File: src/rtl/conv_pkg.sv
// Shared definitions for the conv weight path: state encoding of the weight
// fetcher and the default widths, which must agree with the weight memory.
package conv_pkg;

    localparam int DEFAULT_DATA_WIDTH = 8;
    localparam int DEFAULT_ADDR_WIDTH = 10;
    localparam int DEFAULT_FIFO_DEPTH = 4;

    typedef enum logic [1:0] {
        IDLE  = 2'd0,
        FETCH = 2'd1,
        DRAIN = 2'd2,
        DONE  = 2'd3
    } fetch_state_e;

endpackage

File: src/rtl/weight_fetch_fifo.sv
// Small synchronous FIFO that buffers weight words between the memory read
// port and the output stream; head word is presented combinationally.
module weight_fetch_fifo
    import conv_pkg::*;
#(
    parameter int DATA_WIDTH = DEFAULT_DATA_WIDTH,
    parameter int FIFO_DEPTH = DEFAULT_FIFO_DEPTH,
    localparam int PTR_W = $clog2(FIFO_DEPTH),
    localparam int CNT_W = PTR_W + 1
) (
    input  logic                  clk,
    input  logic                  reset,
    input  logic                  wr_en,
    input  logic [DATA_WIDTH-1:0] wr_data,
    input  logic                  rd_en,
    output logic [DATA_WIDTH-1:0] rd_data,
    output logic                  empty,
    output logic                  full,
    output logic [CNT_W-1:0]      count
);

    logic [DATA_WIDTH-1:0] mem [FIFO_DEPTH];
    logic [PTR_W-1:0]      wr_ptr;
    logic [PTR_W-1:0]      rd_ptr;
    logic                  wr_fire;
    logic                  rd_fire;

    assign empty   = (count == '0);
    assign full    = (count == CNT_W'(FIFO_DEPTH));
    assign wr_fire = wr_en & ~full;
    assign rd_fire = rd_en & ~empty;
    assign rd_data = mem[rd_ptr];

    // Pointers wrap naturally because the depth is a power of two.
    always_ff @(posedge clk or negedge reset) begin
        if (!reset) begin
            wr_ptr <= '0;
            rd_ptr <= '0;
            count  <= '0;
        end else begin
            if (wr_fire) wr_ptr <= wr_ptr + PTR_W'(1);
            if (rd_fire) rd_ptr <= rd_ptr + PTR_W'(1);
            case ({wr_fire, rd_fire})
                2'b10:   count <= count + CNT_W'(1);
                2'b01:   count <= count - CNT_W'(1);
                default: count <= count;
            endcase
        end
    end

    always_ff @(posedge clk) begin
        if (wr_fire) mem[wr_ptr] <= wr_data;
    end

endmodule

File: src/rtl/weight_fetch.sv
// Weight fetcher: reads num_words consecutive weights from the conv weight
// memory and streams them out, using FIFO credits to survive backpressure.
module weight_fetch
    import conv_pkg::*;
#(
    parameter int DATA_WIDTH = DEFAULT_DATA_WIDTH,
    parameter int ADDR_WIDTH = DEFAULT_ADDR_WIDTH,
    parameter int FIFO_DEPTH = DEFAULT_FIFO_DEPTH
) (
    input  logic                  clk,
    input  logic                  reset,
    input  logic                  start,
    input  logic [ADDR_WIDTH-1:0] base_addr,
    input  logic [ADDR_WIDTH:0]   num_words,
    output logic                  busy,
    output logic                  done,
    output logic                  mem_read_req,
    output logic [ADDR_WIDTH-1:0] mem_read_addr,
    input  logic [DATA_WIDTH-1:0] mem_read_data,
    output logic                  w_valid,
    output logic [DATA_WIDTH-1:0] w_data,
    output logic                  w_last,
    input  logic                  w_ready,
    output fetch_state_e          state_dbg
);

    localparam int CNT_W = $clog2(FIFO_DEPTH) + 1;

    fetch_state_e          state_q;
    fetch_state_e          state_d;
    logic [ADDR_WIDTH-1:0] base_q;
    logic [ADDR_WIDTH:0]   num_q;
    logic [ADDR_WIDTH:0]   issue_cnt;
    logic [ADDR_WIDTH:0]   accept_cnt;
    logic                  inflight_q;
    logic                  accept_start;
    logic                  pop;
    logic                  issue_room;
    logic                  more_to_issue;
    logic [CNT_W:0]        credit_used;
    logic [CNT_W-1:0]      fifo_count;
    logic                  fifo_empty;
    logic                  fifo_full;
    logic [DATA_WIDTH-1:0] fifo_head;

    // A word is buffered or in flight for every credit used; a request is only
    // issued when a FIFO slot is guaranteed for its data next cycle.
    assign credit_used   = {1'b0, fifo_count} + {{CNT_W{1'b0}}, inflight_q};
    assign issue_room    = (credit_used < (CNT_W+1)'(FIFO_DEPTH)) && !fifo_full;
    assign more_to_issue = (issue_cnt < num_q);

    // Stream handshake: a word transfers on a rising edge where w_valid and
    // w_ready are both high; w_valid/w_data do not depend on w_ready and hold
    // steady until that transfer.
    assign pop = w_valid & w_ready;

    always_comb begin
        state_d      = state_q;
        mem_read_req = 1'b0;
        accept_start = 1'b0;
        case (state_q)
            IDLE: begin
                if (start) begin
                    accept_start = 1'b1;
                    state_d      = (num_words == '0) ? DONE : FETCH;
                end
            end
            FETCH: begin
                mem_read_req = issue_room && more_to_issue;
                if (!more_to_issue) state_d = DRAIN;
            end
            DRAIN: begin
                if (pop && w_last) state_d = DONE;
            end
            DONE:    state_d = IDLE;
            default: state_d = IDLE;
        endcase
    end

    always_ff @(posedge clk or negedge reset) begin
        if (!reset) begin
            state_q    <= IDLE;
            base_q     <= '0;
            num_q      <= '0;
            issue_cnt  <= '0;
            accept_cnt <= '0;
            inflight_q <= 1'b0;
        end else begin
            state_q    <= state_d;
            inflight_q <= mem_read_req;
            if (accept_start) begin
                base_q     <= base_addr;
                num_q      <= num_words;
                issue_cnt  <= '0;
                accept_cnt <= '0;
            end else begin
                if (mem_read_req) issue_cnt  <= issue_cnt + (ADDR_WIDTH+1)'(1);
                if (pop)          accept_cnt <= accept_cnt + (ADDR_WIDTH+1)'(1);
            end
        end
    end

    // Address arithmetic is ADDR_WIDTH wide, so the top of memory wraps to 0.
    assign mem_read_addr = mem_read_req ? (base_q + issue_cnt[ADDR_WIDTH-1:0]) : '0;

    assign busy      = (state_q == FETCH) || (state_q == DRAIN);
    assign done      = (state_q == DONE);
    assign state_dbg = state_q;

    assign w_valid = !fifo_empty;
    assign w_data  = fifo_empty ? '0 : fifo_head;
    assign w_last  = w_valid && ((accept_cnt + (ADDR_WIDTH+1)'(1)) == num_q);

    weight_fetch_fifo #(
        .DATA_WIDTH (DATA_WIDTH),
        .FIFO_DEPTH (FIFO_DEPTH)
    ) u_fifo (
        .clk     (clk),
        .reset   (reset),
        .wr_en   (inflight_q),
        .wr_data (mem_read_data),
        .rd_en   (pop),
        .rd_data (fifo_head),
        .empty   (fifo_empty),
        .full    (fifo_full),
        .count   (fifo_count)
    );

endmodule

File: config.mk
export PLATFORM = ihp-sg13g2
export DESIGN_NAME = weight_fetch
export DESIGN_NICKNAME = d
export VERILOG_FILES = /design/src/rtl/conv_pkg.sv /design/src/rtl/weight_fetch_fifo.sv /design/src/rtl/weight_fetch.sv
export SDC_FILE = /design/constraint.sdc
export NUM_CORES = 1
export LEC_CHECK = 0
export ABC_AREA = 1
export ABC_CLOCK_PERIOD_IN_PS = 3540
export BUFFER_PORTS_ARGS = -buffer_cell sg13g2_buf_2
export CORE_AREA = 20 20 126 150
export CTS_CLUSTER_DIAMETER = 120
export CTS_CLUSTER_SIZE = 5
export DETAILED_ROUTE_END_ITERATION = 8
export DIE_AREA = 0 0 146 170
export HOLD_SLACK_MARGIN = 0.06
export PLACE_DENSITY = 0.86
export SLEW_MARGIN = 10
export SYNTH_ARGS = -nofsm -noshare
export SYNTH_HDL_FRONTEND = slang
export SYNTH_SLANG_ARGS = --single-unit
File: constraint.sdc
create_clock -name clk -period 3.54 [get_ports clk]
set_clock_uncertainty 0.05 [all_clocks]
set_input_delay 0.531 -clock clk [delete_from_list [all_inputs] [get_ports clk]]
set_output_delay 0.531 -clock clk [all_outputs]
set_load 0.05 [all_outputs]
After elaboration in Yosys (flattened, before gate mapping)
Memories as Yosys holds them, arrays and structs flattened.
Index checks and enable logic that the tools add are counted.
{ "word_totals": {"ramBits": 32, "output_inout_bits": 25, "mem_count": 1, "reg_bits": 53, "word_cells": 66} }
{ "memory_table": {"columns": ["memory", "words", "width", "read_ports", "rd_clocked_by_memory_dff", "write_ports", "line", "text"], "rows": [
  ["u_fifo.mem", 4, 8, 1, 0, 1, "weight_fetch_fifo.sv:22", "logic [DATA_WIDTH-1:0] mem [FIFO_DEPTH];"]
]} }
{ "op_classes": {"magnitude_cmp": 2, "eq_ne": 10, "n_reduce_logical": 14, "bitwise": 5, "add_sub_neg": 8, "muxes": 17} }
{ "op_table": {"columns": ["cell", "n"], "rows": [
  ["11-bit 2-to-1 mux", 4],
  ["11-bit by 1-bit adder with 11-bit output, second input constant", 2],
  ["11-bit == test", 1],
  ["11-bit zero test", 1],
  ["11-bit less-than comparator", 1],
  ["10-bit adder", 1],
  ["10-bit 2-to-1 mux", 1],
  ["2-bit 2-to-1 mux", 4],
  ["8-bit 2-to-1 mux", 1],
  ["2-bit one-hot mux with 4 select lines", 1],
  ["2-bit == test, second input constant", 3],
  ["2-bit != test, second input constant", 3],
  ["3-bit one-hot mux with 2 select lines", 1],
  ["2-bit nonzero test", 3],
  ["1-bit 2-to-1 mux", 5],
  ["2-bit by 1-bit adder with 2-bit output, second input constant", 2],
  ["3-bit by 1-bit adder with 4-bit output", 1],
  ["2-bit by 1-bit == test with 1-bit output, second input constant", 2],
  ["1-bit logical AND", 4],
  ["4-bit by 3-bit less-than comparator with 1-bit output, second input constant", 1],
  ["3-bit by 1-bit adder with 3-bit output, second input constant", 1],
  ["1-bit AND", 3],
  ["3-bit == test, second input constant", 1],
  ["3-bit zero test", 1],
  ["6 further kinds", 8]
]} }

Depth between registers and ports, before layout
Gate-level depths: netlist of run 1.
{ "logic_depth": {"word_depth": 7, "ltp_mapped": 19, "depth_no_buf": 19} }

By module
A second synthesis of run 1 with hierarchy kept.
{ "hier_totals": {"hier_cells": 577, "hier_area_um2": 8396.5} }
{ "by_module_without_submodules": {"columns": ["mod", "area_each_um2", "instances", "seq_area_each_um2", "cells_each"], "rows": [
  ["weight_fetch", 5071.0, 1, 2253.5, 374],
  ["weight_fetch_fifo", 3325.5, 1, 1910.6, 203]
]} }

Least setup slack after synthesis of run 1
Ideal clock, no wire load.
{ "synth_timing": {"path_kind": "reg-to-output", "startpoint": "register num_q[2]", "endpoint": "output mem_read_addr[9]", "n_path_buf": 1, "setup_slack_ps": 1277, "stages_incl_launch_ff": 17, "t_arrival_ps": 1682, "path_cell_list": "dfrbpq_1 nand2b_1 nand2_1 o21ai_1 o21ai_1 nand2_1 nand2_1 nand2_1 nand2_1 nand2_1 nand2_1 nand2_1 nand2_1 nor2b_1 buf_1 nand2_1 nor2b_1"} }
{ "synth_via": {"elab_chain_cells": 4} }
{ "synth_lines": {"columns": ["item", "line", "text"], "rows": [
  ["start, declared", "weight_fetch.sv:32", "logic [ADDR_WIDTH:0] num_q;"],
  ["start signal, assigned", "weight_fetch.sv:93", "num_q <= num_words;"],
  ["11-bit less-than comparator", "weight_fetch.sv:50", "assign more_to_issue = (issue_cnt < num_q);"],
  ["1-bit logical AND", "weight_fetch.sv:69", "mem_read_req = issue_room && more_to_issue;"],
  ["1-bit 2-to-1 mux", "weight_fetch.sv:61", "case (state_q)"],
  ["named net mem_read_req", "weight_fetch.sv:17", "output logic mem_read_req,"],
  ["10-bit 2-to-1 mux", "weight_fetch.sv:104", "assign mem_read_addr = mem_read_req ? (base_q + issue_cnt[ADDR_WIDTH-1:0]) : '0;"],
  ["end, declared", "weight_fetch.sv:18", "output logic [ADDR_WIDTH-1:0] mem_read_addr,"]
]} }
The timed path passes the listed nets, and every way through them passes these cells.

Worst setup path in the final report of run 1
{ "layout_timing": {"startpoint": "register accept_cnt[0]", "endpoint": "output w_last"} }
{ "layout_via": {"elab_chain_cells": 3} }
{ "layout_lines": {"columns": ["item", "line", "text"], "rows": [
  ["start, declared", "weight_fetch.sv:34", "logic [ADDR_WIDTH:0] accept_cnt;"],
  ["start signal, assigned", "weight_fetch.sv:98", "if (pop) accept_cnt <= accept_cnt + (ADDR_WIDTH+1)'(1);"],
  ["11-bit by 1-bit adder with 11-bit output", "weight_fetch.sv:112", "assign w_last = w_valid && ((accept_cnt + (ADDR_WIDTH+1)'(1)) == num_q);"],
  ["11-bit == test", "weight_fetch.sv:112", null],
  ["1-bit logical AND", "weight_fetch.sv:112", null],
  ["end, declared", "weight_fetch.sv:22", "output logic w_last,"]
]} }
No other way between the ends.

==> Flow_metrics.wiki, run 1 <==
{| class="wikitable"
! Metric !! Value
|-
| Highest attainable clock frequency || 376 MHz
|-
| Number of remaining DRC errors || 0
|-
| Buffer count from post-CTS setup fixing || 0
|-
| Cells after synthesis || ~560
|-
| Die outline height || 170 um
|-
| Post-route minimum period || ~2.7 ns
|-
| Routed wire length on Metal4 || between 600 and 700 um
|-
| Compound-gate portion of the synthesized area || 12.9%
|-
| Net total in the final layout || 713
|-
| Count of final setup violators || 0
|-
| Fraction of layout instances using a drive strength above 1 || 11.9%
|-
| Simple-gate portion of the synthesized area || 21.1%
|-
| Via density per instance || ~5.8
|-
| Antenna violations before repair || 0
|-
| Vias in the first global route || between 3000 and 4000
|-
| Clock Tree Root || buf_4
|-
| Area of the die || around 25000 um2
|-
| Number of library cell types mapped by synthesis || 23
|-
| Post-DP Area || 9060 um2
|-
| Fin. Hold Viols || 0
|-
| Post-synthesis instance area || 8260 um2
|-
| Layout overhead on the synthesized area || 15.1%
|-
| Final clock period utilization by the worst path || ~75%
|-
| First-pass iteration count of the detailed router || 5
|-
| Maximum number of pins on one net before global-route repair || 17
|-
| Number of gates resized after CTS || 0
|-
| Average cell area after synthesis || around 15 um2
|-
| Min-delay worst type || flop to flop
|-
| Routed WL || approximately 15 mm
|-
| First-pass GRT wire length || between 20 and 25 mm
|-
| Main combinational cell family by area after synthesis || simple AND/OR/NAND/NOR gates
|-
| Required time of the worst setup path || 2.96 ns
|-
| Leakage || about 0.29 uW
|-
| Type of origin of the critical path || flop
|-
| Violations in the final reports || fanout limit
|-
| Post-CTS Hold Buffers || 0
|-
| Highest routed metal layer || Metal4
|-
| Critical path endpoint category || output port
|-
| Highest net fanout along the worst path || 6
|-
| Clock latency on the worst-skew pair || around 0.33 ns
|-
| Yosys top cell by area || dfrbpq_1
|-
| Unrepaired setup endpoints after global routing || false
|-
| Worst supply voltage drop on vdd || roughly 4.5 mV
|-
| Tapcells || 0
|-
| Register bit count reported by yosys || 85
|-
| Mux cell area share after synthesis || 2.64%
|-
| CP Data Arrival Time || 2.08 ns
|-
| Number of maximum-capacitance violations || 0
|-
| Number of antenna diodes || 0
|-
| Wire length per cell || between 20 and 25 um
|-
| CTS tree || done
|-
| Tightest Pin Transition || approximately 0.34 ns
|-
| Ranking of synthesized cells by instance count || nand2_1 (106), dfrbpq_1 (85), o21ai_1 (77)
|-
| Sink Count || 85
|-
| Die X || approximately 150 um
|-
| Max-fanout violation count || 1
|-
| Share of Yosys cell area claimed by the top area cell type || just over 50%
|-
| Overall global routing resource usage || 8.30%
|-
| Worst-case headroom to the max-slew limit || 86.6%
|-
| Routed Metal3 length || between 5 and 6 mm
|-
| Vias || 3977
|-
| Clock input transition at the sequential cells of the worst setup and hold paths || 0.04 ns
|-
| Initial standard-cell utilization of the core || between 60% and 70%
|-
| H-tree lvl count || 4
|-
| Num rows || 33
|-
| Metal2 layer wirelength in the final routing || approximately 8.1 mm
|-
| Top post-synthesis cells by area || dfrbpq_1 (50%), nand2_1 (9.3%), o21ai_1 (8.5%), inv_1 (4.9%), xnor2_1 (3.9%)
|-
| Iteration-0 DRC Markers || 285
|-
| Area of the core region || ~13000 um2
|-
| Library cell with the highest instance count after synthesis || nand2_1
|-
| Total power per unit cell area || 351 nW/um2
|-
| Summed area of non-filler cells in the final layout || 9510 um2
|-
| Number of input and output port buffers inserted || 57
|-
| Maximum clock insertion buffer count || 2
|-
| Result of the run || finished, violations left
|-
| Fin Setup TNS || 0 ns
|-
| Ports || between 50 and 60
|-
| Fraction of synthesized cell area in xor and xnor cells || under 10%
|-
| Synth warnings || 1
|-
| Overall overflow remaining after global route || 0
|-
| Critical Setup Path Class || flop to output port
|-
| Placer congestion estimate || approximately 0.52
|-
| Utilization after layout || ~72%
|-
| Remaining antenna violation count || 0
|-
| Max-slew violation count || 0
|-
| Number of buffers created by CTS || 17
|-
| Sequential element share of the synthesized area || 50.4%
|-
| Half-perimeter wire length after detailed placement || 11.5 mm
|-
| Post-synth top flop || dfrbpq_1
|}
==> worst max-delay path, stage by stage (launching register included) <==
cell and delay (ns):
dfrbpq_1 0.26, nand3_1 0.22, nor2_2 0.15, nand3_1 0.17, nor2_2 0.12, nand3_1 0.21
nor2b_2 0.09, xnor2_1 0.14, xnor2_1 0.13, and2_1 0.11, buf_2 0.14
==> flip-flops by register name, indices dropped and copies added (netlist names) <==
register	flops
accept_cnt	11
base_q	10
inflight_q	1
issue_cnt	11
num_q	11
state_dbg	2
u_fifo.count	3
u_fifo.mem	32
u_fifo.rd_ptr	2
u_fifo.wr_ptr	2
==> worst paths after layout <==
| kind | startpoint | slack [ns] | endpoint | cells past startpoint |
|---|---|---|---|---|
| min reg2reg | u_fifo.mem[2][6] | 0.24 | u_fifo.mem[2][6] | 2 |
| max | accept_cnt[0] | 0.88 | w_last | 10 |
| max in group asynchronous | reset | 2.32 | accept_cnt[2] | 4 |
| max reg2reg | accept_cnt[0] | 1.61 | state_dbg[0] | 12 |
| min in group asynchronous | reset | 0.35 | issue_cnt[9] | 1 |
| min | u_fifo.mem[2][6] | 0.24 | u_fifo.mem[2][6] | 2 |
==> layout by cell type, fill, tap and decap left out, types with 2 or more instances in the layout <==
cell type	n
buf_2	57
dfrbpq_1	85
mux2_1	12
xnor2_1	22
buf_1	32
o21ai_1	77
nor2b_1	5
tiehi	32
a21oi_1	32
buf_8	16
xor2_1	11
inv_1	86
nand2_2	3
nor3_1	8
nand3_1	22
nand4_1	2
nor2_2	4
nand2_1	106
and2_1	2
a22oi_1	7
nor2_1	42
nand2b_1	23
==> metal layers <==
layer   vias to the layer above  GRT usage, %
Metal2                     1771          23.6
Metal1                     2077             -
Metal4                        0             0
Metal3                      129          11.3
Metal5                        -             0
==> where the power goes <==
group / total [uW] / switching (uW) / internal, uW
registers: 1780 / 139 / 1640
clock network: 600 / 250 / 350
logic: 959 / 599 / 360
total: 3340 / 988 / 2350
==> metrics by stage <==
stage          total power [uW]  std cells  hold slack [ns]  worst slack (ns)
2_1_floorplan              2480        594            0.216              1.28
3_3_place_gp               2700        661            0.226              1.44
3_5_place_dp               2740        661            0.231              1.28
4_1_cts                    3350        689            0.243             0.876
5_1_grt                    3510        689            0.259             0.690
6_report                   3340        689            0.242             0.880
==> logic make-up after synthesis <==
| family | Yosys count |
|---|---|
| and+or+nand+nor | 219 |
| AOI/OAI and AO/OA | 116 |
| buffers and inverters | 97 |
| DFF | 85 |
| xor gates and xnor gates | 33 |
| muxes | 12 |
| other | 1 |
==> final cells by class <==
cell class                 instances  area (um2)
sequential                        85        4160
fill                             620        3670
multi-input combinational        380        3500
timing repair buffer              89         749
inverter                          75         408
clock buffer                      17         392
tie                               32         232
clock inverter                    11        59.9
Note: power is estimated with default switching activity, not from simulation.
==> inputs of run 2 (changes only) <==
- ABC_CLOCK_PERIOD_IN_PS: 3540 -> 2200
- CORE_AREA: 20 20 126 150 -> 20 20 135 161
- DIE_AREA: 0 0 146 170 -> 0 0 155 181
- PLACE_DENSITY: 0.86 -> 0.78
- clock period: 3.54 -> 2.2 ns (I/O delays scaled with it)
==> run 2 against run 1 <==
The flow finishes with violations (fanout limit, setup timing). Wire length up 3.2%. Sequential power is 61% higher. Count of clock-buffer cells in the layout unchanged. Die area rose by 13%. Final area increased by 4.8%. Worst setup slack worse by 0.89 ns. Critical endpoint is now mem_read_addr[8]. Highest routed layer unchanged.
==> Flow_metrics.wiki, run 2 (same netlist as run 1, synthesis figures left out) <==
{| class="wikitable"
! Metric !! Value
|-
| Area of the die || 28100 um2 (was 24800 um2)
|-
| Worst Hold End || base_q[4] (was u_fifo.mem[2][6])
|-
| Inst Count DP || 664 (was 661)
|-
| Area of the core region || 15600 um2 (was 13200 um2)
|-
| Routed wire length on Metal4 || 453 um (was 651 um)
|-
| Metal2 layer wirelength in the final routing || 8.77 mm (was 8.13 mm)
|-
| H-tree lvl count || 4 (unchanged)
|-
| Endpoint of the worst register-to-register path || issue_cnt[9] (was state_dbg[0])
|-
| Antenna violations before repair || 0 (unchanged)
|-
| Leakage || 0.410 uW (was 0.285 uW)
|-
| Vias || 3994 (was 3977)
|-
| Cell Count, Final, Fillers Out || 722 (was 689)
|-
| R2r setup slk || 0.36 ns (was 1.61 ns)
|-
| Post-DP Area || 9080 um2 (was 9060 um2)
|-
| Violations in the final reports || fanout limit, setup timing (was fanout limit)
|-
| Reg with most FFs || u_fifo.mem (unchanged)
|-
| Fraction of layout instances using a drive strength above 1 || 15.9% (was 11.9%)
|-
| Clock Tree Root || buf_4 (unchanged)
|-
| Clock input transition at the sequential cells of the worst setup and hold paths || 0.04 ns (about the same)
|-
| Critical Setup Path Class || flop to output port (unchanged)
|-
| Worst supply voltage drop on vdd || 5.97 mV (was 4.46 mV)
|-
| Summed area of non-filler cells in the final layout || 9960 um2 (was 9510 um2)
|-
| Vias in the first global route || 3898 (was 3924)
|-
| Placer congestion estimate || 0.527 (was 0.520)
|-
| Clock latency on the worst-skew pair || 0.34 ns (was 0.33 ns)
|-
| Net total in the final layout || 746 (was 713)
|-
| Number of antenna diodes || 0 (unchanged)
|-
| Initial standard-cell utilization of the core || 52.9% (was 62.7%)
|-
| Path depth of the worst reg2reg path || 21 (was 12)
|-
| Total power per unit cell area || 549 nW/um2 (was 351 nW/um2)
|-
| Post-route worst setup slack || -0.0110 ns (was 0.880 ns)
|-
| Die outline height || 181 um (was 170 um)
|-
| Via density per instance || 5.53 (was 5.77)
|-
| Unrepaired setup endpoints after global routing || true (was false)
|-
| Type of origin of the critical path || flop (unchanged)
|-
| Post-CTS Hold Buffers || 0 (unchanged)
|-
| Number of maximum-capacitance violations || 0 (unchanged)
|-
| Sink Count || 85 (unchanged)
|-
| Most frequent cells in the layout || nand2_1 (94), inv_1 (85), o21ai_1 (77), dfrbpq_1 (77), buf_1 (61) (was nand2_1 (106), inv_1 (86), dfrbpq_1 (85))
|-
| Startpoint of the tightest hold check path || base_addr[4] (was u_fifo.mem[2][6])
|-
| Highest net fanout along the worst path || 6 (unchanged)
|-
| Half-perimeter wire length after detailed placement || 11.4 mm (was 11.5 mm)
|-
| Layout overhead on the synthesized area || 20.7% (was 15.1%)
|-
| Result of the run || finished, violations left (unchanged)
|-
| Die X || 155 um (was 146 um)
|-
| Fill cell total of the finished layout || 815 (was 620)
|-
| Tightest Pin Transition || 0.308 ns (was 0.336 ns)
|-
| Routed WL || 15.1 mm (was 14.6 mm)
|-
| Maximum number of pins on one net before global-route repair || 17 (unchanged)
|-
| Worst-case headroom to the max-slew limit || 87.7% (was 86.6%)
|-
| Number of flip-flops in the largest register || 32 (unchanged)
|-
| Overall global routing resource usage || 7.18% (was 8.30%)
|-
| First-pass GRT wire length || 23.2 mm (was 24.0 mm)
|-
| Fin. Hold Viols || 0 (unchanged)
|-
| Required time of the worst setup path || 1.82 ns (was 2.96 ns)
|-
| Reg-to-reg critical path startpoint || issue_cnt[0] (was accept_cnt[0])
|-
| First-pass iteration count of the detailed router || 4 (was 5)
|-
| CTS tree || done (unchanged)
|-
| Post-route minimum period || about 2.2 ns
|-
| Number of input and output port buffers inserted || 57 (unchanged)
|-
| Iteration-0 DRC Markers || 189 (was 285)
|-
| Num rows || 36 (was 33)
|-
| Hold Path Stages || 2 (unchanged)
|-
| Highest attainable clock frequency || 452 MHz
|-
| Remaining antenna violation count || 0 (unchanged)
|-
| Number of buffers created by CTS || 17 (unchanged)
|-
| Overall overflow remaining after global route || 0 (unchanged)
|-
| Max-slew violation count || 0 (unchanged)
|-
| Routed Metal3 length || 5.85 mm (was 5.82 mm)
|-
| Most common library cell in the layout ignoring fill and taps || nand2_1 (unchanged)
|-
| Tapcells || 0 (unchanged)
|-
| Max-fanout violation count || 1 (unchanged)
|-
| Wire length per cell || 20.9 um (was 21.2 um)
|-
| Critical path endpoint category || output port (unchanged)
|-
| Maximum clock insertion buffer count || 2 (unchanged)
|-
| CP Data Arrival Time || 1.83 ns (was 2.08 ns)
|-
| Min-delay worst type || input port to flop (was flop to flop)
|-
| Final clock period utilization by the worst path || 100%
|-
| Ports || 58 (unchanged)
|-
| Number of remaining DRC errors || 0 (unchanged)
|-
| Count of final setup violators || 1 (was 0)
|}
[run 2: what timing repair did]
item	CTS	global route
pin swaps	3	7
resized for setup	11	32
gates cloned	0	0
setup endpoints to repair	10	12
setup buffers	7	23
[run 2: per-stage QoR]
| step | util (%) | power (uW) | setup WS (ns) | TNS (ns) | hold slack (ns) |
|---|---|---|---|---|---|
| global route | 63.8 | 5750 | -0.172 | -0.576 | 0.0860 |
| CTS | 61.8 | 5400 | -0.00903 | -0.00903 | 0.114 |
| floorplan | - | 4000 | 0.138 | 0 | 0.216 |
| global placement | 58.2 | 4340 | 0.303 | 0 | 0.226 |
| finish | 63.8 | 5470 | -0.0110 | -0.0110 | 0.133 |
| detailed placement | 58.2 | 4400 | 0.213 | 0 | 0.230 |
[run 2: final cells by class]
cell class / instances / area (um2) / area share, %
timing repair buffer: 122 / 1100 / 11.1
inverter: 75 / 410 / 4.12
clock buffer: 17 / 392 / 3.93
sequential: 85 / 4180 / 41.9
clock inverter: 11 / 59.9 / 0.601
multi-input combinational: 380 / 3590 / 36.0
tie: 32 / 232 / 2.33
[run 2: power by group]
part	switching (uW)	internal [uW]
registers	215	2650
logic	1000	631
clock network	402	563
[run 2: per-layer routing]
layer   vias to the layer above  track usage, %  share of wire (%)
Metal2                     1747            19.2                 58
Metal3                      100            10.4                 39
Metal5                        -               0                  0
Metal1                     2147               -                  -
Metal4                        0           0.129                3.0
[run 2: worst max path at each step]
stage                             start                to  slack [ns]  cells after the start
after CTS                  issue_cnt[0]  mem_read_addr[9]      -0.009                     17
after floorplan                num_q[2]  mem_read_addr[9]        0.14                     16
after global placement    accept_cnt[0]            w_last        0.30                     10
after detailed placement  accept_cnt[0]            w_last        0.21                     10
final                      issue_cnt[1]  mem_read_addr[8]       -0.01                     16
after global routing       issue_cnt[1]  mem_read_addr[9]       -0.17                     17
[run 2: worst max-delay path: stages, from the launching register on]
cell	delay [ns]
dfrbpq_2	0.22
nor2_2	0.06
o21ai_1	0.16
nand2_2	0.09
nand2_2	0.05
nand2_2	0.06
nand2_2	0.04
nand2_2	0.05
nand2_2	0.04
nand2_2	0.06
nand3_1	0.06
nand3_1	0.13
nand2_2	0.07
buf_1	0.08
o21ai_1	0.07
nor2b_1	0.12
buf_8	0.12
==> inputs of run 3 (changes only) <==
- ABC_CLOCK_PERIOD_IN_PS: 2200 -> 2830
- CORE_AREA: 20 20 135 161 -> 20 20 126 150
- DIE_AREA: 0 0 155 181 -> 0 0 146 170
- PLACE_DENSITY: 0.78 -> 0.86
- clock period: 2.2 -> 2.83 ns (I/O delays scaled with it)
==> run 3 against run 2 <==
The run ends with fanout limit unresolved. Count of clock-buffer cells in the layout did not move. Critical path depth fell by 6. Combinational power fell by 27%. Final area fell by 4.6%. Critical path type unchanged. Critical endpoint is now w_last.
==> Flow_metrics.wiki, run 3 (same netlist as run 1, synthesis figures left out) <==
{| class="wikitable"
! Metric !! Value
|-
| Result of the run || finished, violations left (unchanged)
|-
| Violations in the final reports || fanout limit (was fanout limit, setup timing)
|-
| Number of buffers created by CTS || 17 (unchanged)
|-
| Die outline height || 170 um (was 181 um)
|-
| Antenna violations before repair || 0 (unchanged)
|-
| Overall global routing resource usage || 8.43% (was 7.18%)
|-
| Buffer count from post-CTS setup fixing || 0 (was 7)
|-
| Sequential group share of total power || 53.2% (was 52.4%)
|-
| Half-perimeter wire length after detailed placement || 11.4 mm (about the same)
|-
| Type of origin of the critical path || flop (unchanged)
|-
| Endpoint of the worst register-to-register path || state_dbg[0] (was issue_cnt[9])
|-
| Hold Path Stages || 3 (was 2)
|-
| Internal power component || 2940 uW (was 3840 uW)
|-
| Number of maximum-capacitance violations || 0 (unchanged)
|-
| R2r setup slk || 0.93 ns (was 0.36 ns)
|-
| H-tree lvl count || 4 (unchanged)
|-
| Wire length per cell || 21.2 um (was 20.9 um)
|-
| Number of remaining DRC errors || 0 (unchanged)
|-
| Die X || 146 um (was 155 um)
|-
| Sink Count || 85 (unchanged)
|-
| Critical path endpoint category || output port (unchanged)
|-
| Reg with most FFs || u_fifo.mem (unchanged)
|-
| Net total in the final layout || 713 (was 746)
|-
| Number of input and output port buffers inserted || 57 (unchanged)
|-
| Initial standard-cell utilization of the core || 62.7% (was 52.9%)
|-
| Worst-case headroom to the max-slew limit || 86.9% (was 87.7%)
|-
| Count of final setup violators || 0 (was 1)
|-
| Startpoint of the tightest hold check path || num_words[10] (was base_addr[4])
|-
| Worst hold-check slack || 0.221 ns (was 0.133 ns)
|-
| Required time of the worst setup path || 2.36 ns (was 1.82 ns)
|-
| Crit-path leading delay family || simple AND/OR/NAND/NOR gates (unchanged)
|-
| CP Data Arrival Time || 2.04 ns (was 1.83 ns)
|-
| Maximum number of pins on one net before global-route repair || 17 (unchanged)
|-
| Number of gates resized after CTS || 0 (was 11)
|-
| Share of total power in the clock network || 18.2% (was 17.7%)
|-
| Path depth of the worst reg2reg path || 12 (was 21)
|-
| Tapcells || 0 (unchanged)
|-
| Area of the core region || 13200 um2 (was 15600 um2)
|-
| Number of flip-flops in the largest register || 32 (unchanged)
|-
| Highest net fanout along the worst path || 6 (unchanged)
|-
| Reg-to-reg critical path startpoint || accept_cnt[0] (was issue_cnt[0])
|-
| Routed WL || 14.6 mm (was 15.1 mm)
|-
| Maximum clock insertion buffer count || 2 (unchanged)
|-
| Fin. Hold Viols || 0 (unchanged)
|-
| Cell Count, Final, Fillers Out || 689 (was 722)
|-
| Placer congestion estimate || 0.520 (was 0.527)
|-
| Inst Count DP || 661 (was 664)
|-
| Area of the die || 24800 um2 (was 28100 um2)
|-
| Layout overhead on the synthesized area || 15.1% (was 20.7%)
|-
| Vias || 4041 (was 3994)
|-
| Clock input transition at the sequential cells of the worst setup and hold paths || 0.03 ns (was 0.04 ns)
|-
| Number of antenna diodes || 0 (unchanged)
|-
| Fin Setup TNS || 0 ns (was -0.0110 ns)
|-
| Via density per instance || 5.87 (was 5.53)
|-
| Num rows || 33 (was 36)
|-
| Share of total power in combinational logic || 28.6% (was 29.9%)
|-
| Post-route minimum period || 2.51 ns
|-
| Net switching power of the design || 1250 uW (was 1620 uW)
|-
| Post-CTS Hold Buffers || 0 (unchanged)
|-
| Min-delay worst type || input port to flop (unchanged)
|-
| Total power per unit cell area || 440 nW/um2 (was 549 nW/um2)
|-
| CTS tree || done (unchanged)
|-
| Most common library cell in the layout ignoring fill and taps || nand2_1 (unchanged)
|-
| Clock Tree Root || buf_4 (unchanged)
|-
| Clock latency on the worst-skew pair || 0.34 ns (about the same)
|-
| Crit path largest cell delay || 0.26 ns (was 0.22 ns)
|-
| First-pass iteration count of the detailed router || 4 (unchanged)
|-
| Fraction of layout instances using a drive strength above 1 || 11.9% (was 15.9%)
|-
| Overall overflow remaining after global route || 0 (unchanged)
|-
| Critical path, cell by cell || nand3_1 -> nor2_2 -> nand3_1 -> nor2_2 -> nand3_1 -> xor2_1 -> xnor2_1 -> nor2_2 -> and2_1 -> buf_2 (was nor2_2 -> o21ai_1 -> nand2_2 -> nand2_2 -> nand2_2 -> nand2_2 -> nand2_2 -> nand2_2 -> nand2_2 -> nand3_1 -> nand3_1 -> nand2_2 -> buf_1 -> o21ai_1 -> nor2b_1 -> buf_8)
|-
| Vias in the first global route || 4051 (was 3898)
|-
| Worst Hold End || num_q[10] (was base_q[4])
|-
| Fill cell total of the finished layout || 605 (was 815)
|-
| Max-slew violation count || 0 (unchanged)
|-
| Tightest Pin Transition || 0.330 ns (was 0.308 ns)
|-
| Final clock period utilization by the worst path || 88.7%
|-
| Most frequent cells in the layout || nand2_1 (106), inv_1 (86), dfrbpq_1 (85) (was nand2_1 (94), inv_1 (85), o21ai_1 (77), dfrbpq_1 (77), buf_1 (61))
|-
| Switching fraction of total power || 29.8% (was 29.7%)
|-
| Unrepaired setup endpoints after global routing || false (was true)
|-
| Max-fanout violation count || 1 (unchanged)
|-
| Ports || 58 (unchanged)
|-
| Slowest stage cell on the critical path || dfrbpq_1 (was dfrbpq_2)
|-
| Remaining antenna violation count || 0 (unchanged)
|-
| Critical Setup Path Class || flop to output port (unchanged)
|-
| Worst Path Buf+Inv || 1 (was 2)
|-
| First-pass GRT wire length || 24.3 mm (was 23.2 mm)
|-
| Worst supply voltage drop on vdd || 5.59 mV (was 5.97 mV)
|-
| Leakage || 0.286 uW (was 0.410 uW)
|-
| Highest attainable clock frequency || 398 MHz
|-
| Iteration-0 DRC Markers || 204 (was 189)
|}
==> run 3: layout make-up <==
class	count	area, um2	share of cell area (%)
sequential	85	4160	43.8
timing repair buffer	89	749	7.88
tie	32	232	2.44
multi-input combinational	380	3500	36.8
inverter	75	408	4.29
clock inverter	11	59.9	0.630
clock buffer	17	392	4.12
==> run 3: worst register-to-register path, stage delays in order (launching register included) <==
cell and delay (ns):
dfrbpq_1 0.26, nand3_1 0.20, nor2_2 0.13, nand3_1 0.15
nor2_2 0.11, nand3_1 0.22, xor2_1 0.17, xnor2_1 0.14
nor2_2 0.08, nand3_1 0.10, nand2_2 0.05, nand3_1 0.07
nand2_1 0.05
==> run 3: stage by stage <==
stage                     setup slack, ns  total power [uW]  cell area (um2)  utilization, %
final                               0.320              4180             9510            72.2
after global routing                0.129              4400             9510            72.2
after CTS                           0.319              4200             9510            72.2
after detailed placement            0.700              3430             9060            68.7
after global placement              0.835              3370             9060            68.7
after floorplan                     0.674              3110             8480               -
==> run 3: worst max path at each step <==
stage | cells past startpoint | slack [ns] | startpoint | end
after floorplan | 16 | 0.67 | num_q[2] | mem_read_addr[9]
after detailed placement | 10 | 0.70 | accept_cnt[0] | w_last
final | 10 | 0.32 | accept_cnt[0] | w_last
after global routing | 17 | 0.13 | issue_cnt[0] | mem_read_addr[9]
after CTS | 10 | 0.32 | accept_cnt[0] | w_last
after global placement | 17 | 0.83 | issue_cnt[0] | mem_read_addr[9]
==> run 3: routing by layer <==
layer   up-vias  share of wire (%)  wire (um)  GRT usage (%)
Metal1     2075                  -          -              -
Metal2     1831                 55       7990           22.7
Metal3      135                 41       5950           12.2
Metal4        0                4.5        651          0.151
Metal5        -                  0          0              0
==> run 3: power by group through the flow <==
stage	Combinational, uW	Sequential (uW)	Clock (uW)
2_1_floorplan	908	2200	0
3_3_place_gp	1150	2230	0
3_5_place_dp	1190	2240	0
4_1_cts	1200	2230	771
5_1_grt	1320	2260	820
6_report	1200	2230	760
